--- src/rtl/fetch_stage.sv ---
// fetch_stage: PC register, next-PC select and IF/ID pipeline register.
// Optional perf counters are built when IF_PERF_CNT_EN is defined.
module fetch_stage #(
  parameter logic [31:0] RESET_PC = 32'h0000_0000
) (
  input  logic        clk,
  input  logic        rst,
  input  logic        remain_pc,
  input  logic        branch,
  input  logic        jump,
  input  logic        jr,
  input  logic [31:0] jr_target,
  input  logic [31:0] imem_rdata,
  output logic [31:0] imem_addr,
  output logic [31:0] pc,
  output logic [31:0] id_instr,
  output logic [31:0] id_pc4,
  output logic        id_valid,
  output logic [31:0] fetch_cnt,
  output logic [31:0] stall_cnt,
  output logic [31:0] flush_cnt
);

  logic [31:0] pc_plus4;
  logic [31:0] br_off;
  logic [31:0] br_tgt;
  logic [31:0] j_tgt;
  logic [31:0] jr_tgt;
  logic [31:0] redir_tgt;

  assign imem_addr = pc;
  assign pc_plus4  = pc + 32'd4;

  assign br_off = {{14{id_instr[15]}},
                   id_instr[15:0], 2'b00};
  assign br_tgt = id_pc4 + br_off;
  assign j_tgt  = {id_pc4[31:28],
                   id_instr[25:0], 2'b00};
  assign jr_tgt = {jr_target[31:2], 2'b00};

  // Redirect target: jr over jump over branch.
  always_comb begin
    redir_tgt = br_tgt;
    unique case (1'b1)
      jr:      redir_tgt = jr_tgt;
      jump:    redir_tgt = j_tgt;
      default: redir_tgt = br_tgt;
    endcase
  end

  // PC and IF/ID: reset, hold, squash-and-redirect, or advance.
  always_ff @(posedge clk) begin
    if (rst) begin
      pc       <= RESET_PC;
      id_instr <= 32'd0;
      id_pc4   <= 32'd0;
      id_valid <= 1'b0;
    end else if (remain_pc) begin
      pc       <= pc;
      id_instr <= id_instr;
      id_pc4   <= id_pc4;
      id_valid <= id_valid;
    end else if (branch) begin
      pc       <= redir_tgt;
      id_instr <= 32'd0;
      id_pc4   <= 32'd0;
      id_valid <= 1'b0;
    end else begin
      pc       <= pc_plus4;
      id_instr <= imem_rdata;
      id_pc4   <= pc_plus4;
      id_valid <= 1'b1;
    end
  end

`ifdef IF_PERF_CNT_EN
  logic [31:0] fetch_q;
  logic [31:0] stall_q;
  logic [31:0] flush_q;

  // Count advances, holds and redirects with the same priority as the PC.
  always_ff @(posedge clk) begin
    if (rst) begin
      fetch_q <= 32'd0;
      stall_q <= 32'd0;
      flush_q <= 32'd0;
    end else if (remain_pc) begin
      stall_q <= stall_q + 32'd1;
    end else if (branch) begin
      flush_q <= flush_q + 32'd1;
    end else begin
      fetch_q <= fetch_q + 32'd1;
    end
  end

  assign fetch_cnt = fetch_q;
  assign stall_cnt = stall_q;
  assign flush_cnt = flush_q;
`else
  assign fetch_cnt = 32'd0;
  assign stall_cnt = 32'd0;
  assign flush_cnt = 32'd0;
`endif

endmodule

--- config.mk ---
export PLATFORM = ihp-sg13g2
export DESIGN_NAME = fetch_stage
export DESIGN_NICKNAME = d
export VERILOG_FILES = /design/src/rtl/fetch_stage.sv
export SDC_FILE = /design/constraint.sdc
export NUM_CORES = 1
export LEC_CHECK = 0
export BUFFER_PORTS_ARGS = -buffer_cell sg13g2_buf_2
export CORE_ASPECT_RATIO = 1.1
export CORE_UTILIZATION = 45
export CTS_BUF_LIST = sg13g2_buf_4
export CTS_CLUSTER_DIAMETER = 100
export DETAILED_ROUTE_END_ITERATION = 8
export GPL_ROUTABILITY_DRIVEN = 0
export HOLD_SLACK_MARGIN = 0.05
export PLACE_DENSITY = 0.83
export SLEW_MARGIN = 20
export SYNTH_ARGS = -nofsm -noshare
export SYNTH_HDL_FRONTEND = slang
export SYNTH_SLANG_ARGS = --single-unit
--- constraint.sdc ---
create_clock -name clk -period 1.8 [get_ports clk]
set_clock_uncertainty 0.05 [all_clocks]
set_input_delay 0.36 -clock clk [delete_from_list [all_inputs] [get_ports clk]]
set_output_delay 0.36 -clock clk [all_outputs]
set_load 0.01 [all_outputs]
==> impl_metrics.yaml, run 1 <==
drt:
  totalWireLength_um: 40200
  first_pass_iters: 4
  vias: 8702
  drt-metal2-wl_um: 19200
  drt_iter0_markers: 650
  vias_per_cell: 5.79
  dr_wl_metal3_um: 18100
  drc_errors: 0
  ant_nets: 0
  wire_per_inst_um: 26.8
  wl_metal4_um: 2900
worst_setup_path:
  worstReg2RegEnd: "imem_addr[22]$_SDFFE_PP0N_"
  crit_arrival_ns: 2.13
  worst-r2r-cell-count: 14
  crit_end: "imem_addr[22]$_SDFFE_PP0N_"
  worst_setup_path_end_kind: "flop"
  startpoint_type: "flop"
  cp.required_ns: 1.94
  cp_max_fo: 5
  crit_type: "flop to flop"
  setup.worst_path.start: "id_instr[1]$_SDFFE_PP0N_"
  r2r_slack_ns: -0.19
  rr_startpoint: "id_instr[1]$_SDFFE_PP0N_"
floorplan:
  initial_core_util_pct: 46.1
  die_area_mm2: 0.0447
  tap_cells: 0
  fp.dieH_um: 220
  die_x_um: 203
  rows: 48
  core_mm2: 0.0304
  io_pins: 295
global_routing:
  use_metal2_pct: 29.0
  grt_overflow: 0
  use_metal3_pct: 18.6
  busiest_layer: "Metal2"
  antenna_found_initial: 0
  track_usage_pct: 11.7
  grt_max_degree: 17
  grt_pass1_vias: 8645
  use_metal4_pct: 0.674
  grt_pass1_wl_um: 60200
clocking:
  numClockSinks: 97
  cts_tree: "built"
  cts_buffers: 17
  cts-root-buf: "buf_4"
  clkTransAtPathRegs_ns: 0.06
  htreeDepth: 4
  clkLatencyLatePin_ns: 0.31
  cts_buffer_depth: 2
status:
  outcome: "finished, violations left"
  failed_checks: "fanout limit, setup timing"
cells_and_area:
  drive_above_1_share_pct: 19.3
  fin_nets: 1559
  layout_common_cells: "buf_2 (223), buf_1 (208), nor2_1 (126), tiehi (97), tielo (96)"
  layout.cells.most_common: "buf_2"
  area_growth_pct: 25.3
  postLayoutCoreUtil_pct: 57.7
  diodes: 0
  fillers: 1742
  finalInstanceArea_mm2: 0.0175
placement:
  dp_hpwl_um: 32600
  dpl_cell_area_mm2: 0.0168
  port_buffers: 196
  dp_worst_setup_slack_ns: -0.0901
timing:
  drv_fanout: 1
  period_minus_slack_ns: 1.99
  worstMarginPinSlew_ns: 0.399
  layout_setup_ws_ns: -0.188
  fin_crit_sh_pct: 110
  tns_ns: -1.25
  slew_headroom_pct: 84.1
  setup_viol: 16
  hold_viol_final: 0
  slew_violations: 0
  fmaxAchievable_mhz: 503
  rsz0062_at_grt: "true"
power:
  vdd.ir_drop.worst_mv: 7.30
  power.leakage_nw: 878
  powerDensity_mw_per_mm2: 264
logic_synthesis:
  syn_area_mm2: 0.0140
  yosysTopAreaCellShare_pct: 33.9
  synth_cell_types: 39
  seq_area_frac_synth_pct: 33.9
  synth_area_per_cell_um2: 13.0
  postSynthCellCount: 1079
  yosys.area.top_type: "dfrbpq_1"
  ys_ff_latch: 97
  synthTopCellsByArea: "dfrbpq_1 (34%), buf_1 (11%), a22oi_1 (7.0%)"
  synth_warnings: 1
flow_run:
  cap_violations: 0
worst_hold_path:
  hold_class: "input port to flop"
==> through the flow <==
step                hold slack [ns]  total power [mW]  std cells
floorplan                     0.266              3.52       1270
global placement              0.256              3.71       1437
detailed placement            0.267              3.73       1437
CTS                           0.165              4.61       1493
global route                  0.144              4.80       1502
finish                        0.187              4.63       1502
==> final cells by class <==
type | count | area [um2] | share of cell area, %
tie | 193 | 1400 | 7.98
clock inverter | 15 | 81.6 | 0.465
multi-input combinational | 707 | 7250 | 41.3
timing repair buffer | 435 | 3600 | 20.5
clock buffer | 17 | 247 | 1.41
sequential | 97 | 4760 | 27.2
inverter | 38 | 207 | 1.18
==> cell families after synthesis <==
logic type / Yosys count / synth area share [%]
other: 2 / 0.104
XOR/XNOR: 58 / 6.01
flip-flops: 97 / 33.9
buffers and inverters: 273 / 15.3
AO/OA/AOI/OAI: 272 / 20.4
multiplexers: 10 / 1.31
AND/OR/NAND/NOR: 367 / 22.9
==> registers in the layout, summed over array words and instances (netlist names) <==
name	count
id_instr	32
id_pc4	32
id_valid	1
imem_addr	32
==> synthesized netlist by cell type <==
| cell type | number |
|---|---|
| buf_1 | 214 |
| nor2_1 | 132 |
| dfrbpq_1 | 97 |
| a22oi_1 | 91 |
| o21ai_1 | 87 |
| nand2_1 | 61 |
| a21oi_1 | 48 |
| xnor2_1 | 42 |
| inv_1 | 38 |
| nor3_1 | 32 |
| a221oi_1 | 29 |
| nand3_1 | 26 |
| and2_1 | 19 |
| xor2_1 | 16 |
| nor4_1 | 15 |
| a21o_1 | 13 |
| and3_1 | 12 |
| buf_8 | 12 |
| nand2b_1 | 11 |
| nor2b_1 | 10 |
| or2_1 | 10 |
| mux2_1 | 9 |
| nand4_1 | 9 |
| or3_1 | 6 |
| and4_1 | 5 |
| buf_2 | 5 |
| nand3b_1 | 5 |
| or4_1 | 5 |
| a21oi_2 | 4 |
| buf_4 | 4 |
| nor3_2 | 3 |
| or2_2 | 2 |
| and4_2 | 1 |
| mux2_2 | 1 |
| nor2_2 | 1 |
| nor2b_2 | 1 |
| nor4_2 | 1 |
| tiehi | 1 |
| tielo | 1 |
==> worst min-delay path by stage <==
| stage | start | end | slack, ns | depth (start not counted) |
|---|---|---|---|---|
| after floorplan | id_pc4[0]$_SDFFE_PP0N_ | id_pc4[0]$_SDFFE_PP0N_ | 0.27 | 2 |
| after CTS | imem_rdata[13] | id_instr[13]$_SDFFE_PP0N_ | 0.17 | 3 |
| after global placement | id_pc4[0]$_SDFFE_PP0N_ | id_pc4[0]$_SDFFE_PP0N_ | 0.26 | 2 |
| after detailed placement | id_valid$_SDFFE_PP0N_ | id_valid$_SDFFE_PP0N_ | 0.27 | 2 |
| final | imem_rdata[13] | id_instr[13]$_SDFFE_PP0N_ | 0.19 | 3 |
| after global routing | imem_rdata[11] | id_instr[11]$_SDFFE_PP0N_ | 0.14 | 3 |
==> worst max-delay path, cell delays in order, from the launching register on <==
cell	delay, ns
dfrbpq_2	0.20
a22oi_1	0.10
buf_1	0.10
o21ai_1	0.06
buf_2	0.11
a21o_1	0.12
a221oi_1	0.13
buf_2	0.15
o21ai_1	0.11
buf_1	0.10
nor3_2	0.09
mux2_1	0.19
xnor2_1	0.10
a221oi_1	0.20
nor4_2	0.08
==> metal layers <==
| metal | share of wire [%] | vias to the layer above |
|---|---|---|
| Metal3 | 45 | 439 |
| Metal4 | 7.2 | 6 |
| Metal2 | 48 | 3946 |
| Metal5 | 0.080 | - |
| Metal1 | - | 4311 |
==> where the power goes <==
| group | total, mW | internal (mW) | switching [mW] |
|---|---|---|---|
| Clock | 0.913 | 0.371 | 0.541 |
| Combinational | 0.682 | 0.245 | 0.437 |
| Sequential | 3.04 | 2.99 | 0.0475 |
| Total | 4.63 | 3.61 | 1.03 |
==> what timing repair did <==
item                       4_1_cts  5_1_grt
hold buffers                     0        0
gates resized for setup         11       28
setup buffers                   24       18
setup endpoints to repair       21       32
cloned                           0        0
pin swaps                       36       54
Note: power is estimated with default switching activity, not from simulation.
==> run 2, diff against run 1 <==
--- a/config.mk
+++ b/config.mk
@@ -5,7 +5,7 @@
 export SDC_FILE = /design/constraint.sdc
 export NUM_CORES = 1
 export LEC_CHECK = 0
-export BUFFER_PORTS_ARGS = -buffer_cell sg13g2_buf_2
+export BUFFER_PORTS_ARGS = -buffer_cell sg13g2_buf_4
 export CORE_ASPECT_RATIO = 1.1
 export CORE_UTILIZATION = 45
 export CTS_BUF_LIST = sg13g2_buf_4
==> impl_metrics.yaml, run 2 (synthesized netlist as in run 1, its figures left out) <==
clocking:
  cts-root-buf: "buf_4"
  clkTransAtPathRegs_ns: 0.05
  cts_buffer_depth: 2
  htreeDepth: 4
  cts_buffers: 17
  cts_tree: "built"
  numClockSinks: 97
  clkLatencyLatePin_ns: 0.32
timing:
  layout_setup_ws_ns: -0.174
  worstMarginPinSlew_ns: 0.422
  slew_headroom_pct: 83.2
  drv_fanout: 1
  hold_viol_final: 0
  fmaxAchievable_mhz: 507
  period_minus_slack_ns: 1.97
  setup_viol: 21
  rsz0062_at_grt: "true"
  fin_crit_sh_pct: 110
  slew_violations: 0
drt:
  vias: 8658
  drc_errors: 0
  wire_per_inst_um: 26.9
  vias_per_cell: 5.76
  wl_metal4_um: 2290
  drt_iter0_markers: 725
  dr_wl_metal3_um: 18300
  ant_nets: 0
  dr.max_layer_used: "Metal5"
  drt-metal2-wl_um: 19800
  totalWireLength_um: 40400
  first_pass_iters: 4
cells_and_area:
  finalInstanceArea_mm2: 0.0186
  layout.cells.most_common: "buf_4"
  layout_common_cells: "buf_4 (215), buf_1 (208), nor2_1 (128), tiehi (97), tielo (96)"
  fillers: 1643
  fin_nets: 1559
  drive_above_1_share_pct: 19.5
  diodes: 0
  area_growth_pct: 33.1
  instances_no_fill: 1502
  postLayoutCoreUtil_pct: 61.3
floorplan:
  die_x_um: 203
  initial_core_util_pct: 46.1
  core_mm2: 0.0304
  rows: 48
  tap_cells: 0
  io_pins: 295
  die_area_mm2: 0.0447
  fp.dieH_um: 220
worst_setup_path:
  crit_type: "flop to flop"
  crit_arrival_ns: 2.11
  cp_max_fo: 5
  worstPathCellList: "buf_1 > nor2_2 > o21ai_1 > buf_2 > a21o_1 > a221oi_1 > buf_2 > o21ai_1 > nor3_2 > mux2_1 > xnor2_1 > a221oi_1 > nor4_1"
  worst_setup_path_end_kind: "flop"
  slowest_stage: "dfrbpq_2"
  startpoint_type: "flop"
  cp_slowest_stage_delay_ns: 0.20
  cp.required_ns: 1.94
placement:
  dp.cells: 1434
  dp_hpwl_um: 32800
  port_buffers: 196
  dpl_cell_area_mm2: 0.0178
global_routing:
  grt_pass1_vias: 8491
  grt_max_degree: 17
  track_usage_pct: 11.8
  grt_pass1_wl_um: 60600
  grt_overflow: 0
  antenna_found_initial: 0
status:
  failed_checks: "fanout limit, setup timing"
  outcome: "finished, violations left"
flow_run:
  cap_violations: 0
power:
  vdd.ir_drop.worst_mv: 3.43
  powerDensity_mw_per_mm2: 253
  finalPower_mw: 4.71
  power.leakage_nw: 844
worst_hold_path:
  hold_class: "input port to flop"
run 2: cell count changes in the layout (fill, tap and decap cells not counted), moves of 2 or more:
cell,previous run,this run
buf_4,20,215
nor2_1,126,128
nor3_1,30,28
dfrbpq_1,90,88
nor3_2,5,7
nor2_2,7,5
buf_2,223,27
dfrbpq_2,7,9
run 2: area by class of cell:
type	count	area (um2)	share of cell area, %
clock buffers	17	247	1.32
inverters	38	207	1.11
clock inverters	15	81.6	0.438
flip-flops and latches	97	4770	25.6
tie cells	193	1400	7.51
repair buffers	435	4680	25.1
multi-input cells	707	7260	38.9
run 2: worst paths after layout:
kind | startpoint | endpoint | slack (ns) | cells after the start
hold / removal | rst | id_instr[6]$_SDFFE_PP0N_ | 0.17 | 2
hold reg to reg | id_pc4[1]$_SDFFE_PP0N_ | id_pc4[1]$_SDFFE_PP0N_ | 0.29 | 2
setup reg to reg | id_instr[1]$_SDFFE_PP0N_ | imem_addr[22]$_SDFFE_PP0N_ | -0.17 | 13
setup / recovery | id_instr[1]$_SDFFE_PP0N_ | imem_addr[22]$_SDFFE_PP0N_ | -0.17 | 13
run 2: worst max-delay path, delay by kind of cell (launching register included):
family	cells	cell delay [ns]
multiplexers	1	0.20
XOR/XNOR	1	0.10
AO/OA/AOI/OAI	5	0.66
flip-flops	1	0.20
AND/OR/NAND/NOR	3	0.30
buffers and inverters	3	0.35
run 2: repair_timing:
| item | 4_1_cts | 5_1_grt |
|---|---|---|
| hold buffers | 0 | 0 |
| setup endpoints to repair | 20 | 30 |
| pin swaps | 39 | 62 |
| gates resized for setup | 20 | 21 |
| setup buffers | 28 | 11 |
run 2: power by group:
| group | total (mW) | internal (mW) | switching, mW |
|---|---|---|---|
| combinational | 0.761 | 0.322 | 0.438 |
| sequential | 3.04 | 2.99 | 0.0489 |
| clock | 0.908 | 0.371 | 0.536 |
run 2: layer usage:
metal | GRT usage (%) | vias up
Metal4 | 0.262 | 2
Metal3 | 18.6 | 389
Metal5 | 0 | -
Metal1 | - | 4323
Metal2 | 29.8 | 3944
run 2: per-stage QoR:
step                setup TNS, ns  setup WS, ns  hold WS (ns)
floorplan                 -0.0981       -0.0981         0.266
global placement           -0.371       -0.0973         0.255
detailed placement         -0.818        -0.163         0.271
CTS                        -0.505       -0.0973         0.148
global route                -4.82        -0.302         0.127
finish                      -1.59        -0.174         0.170
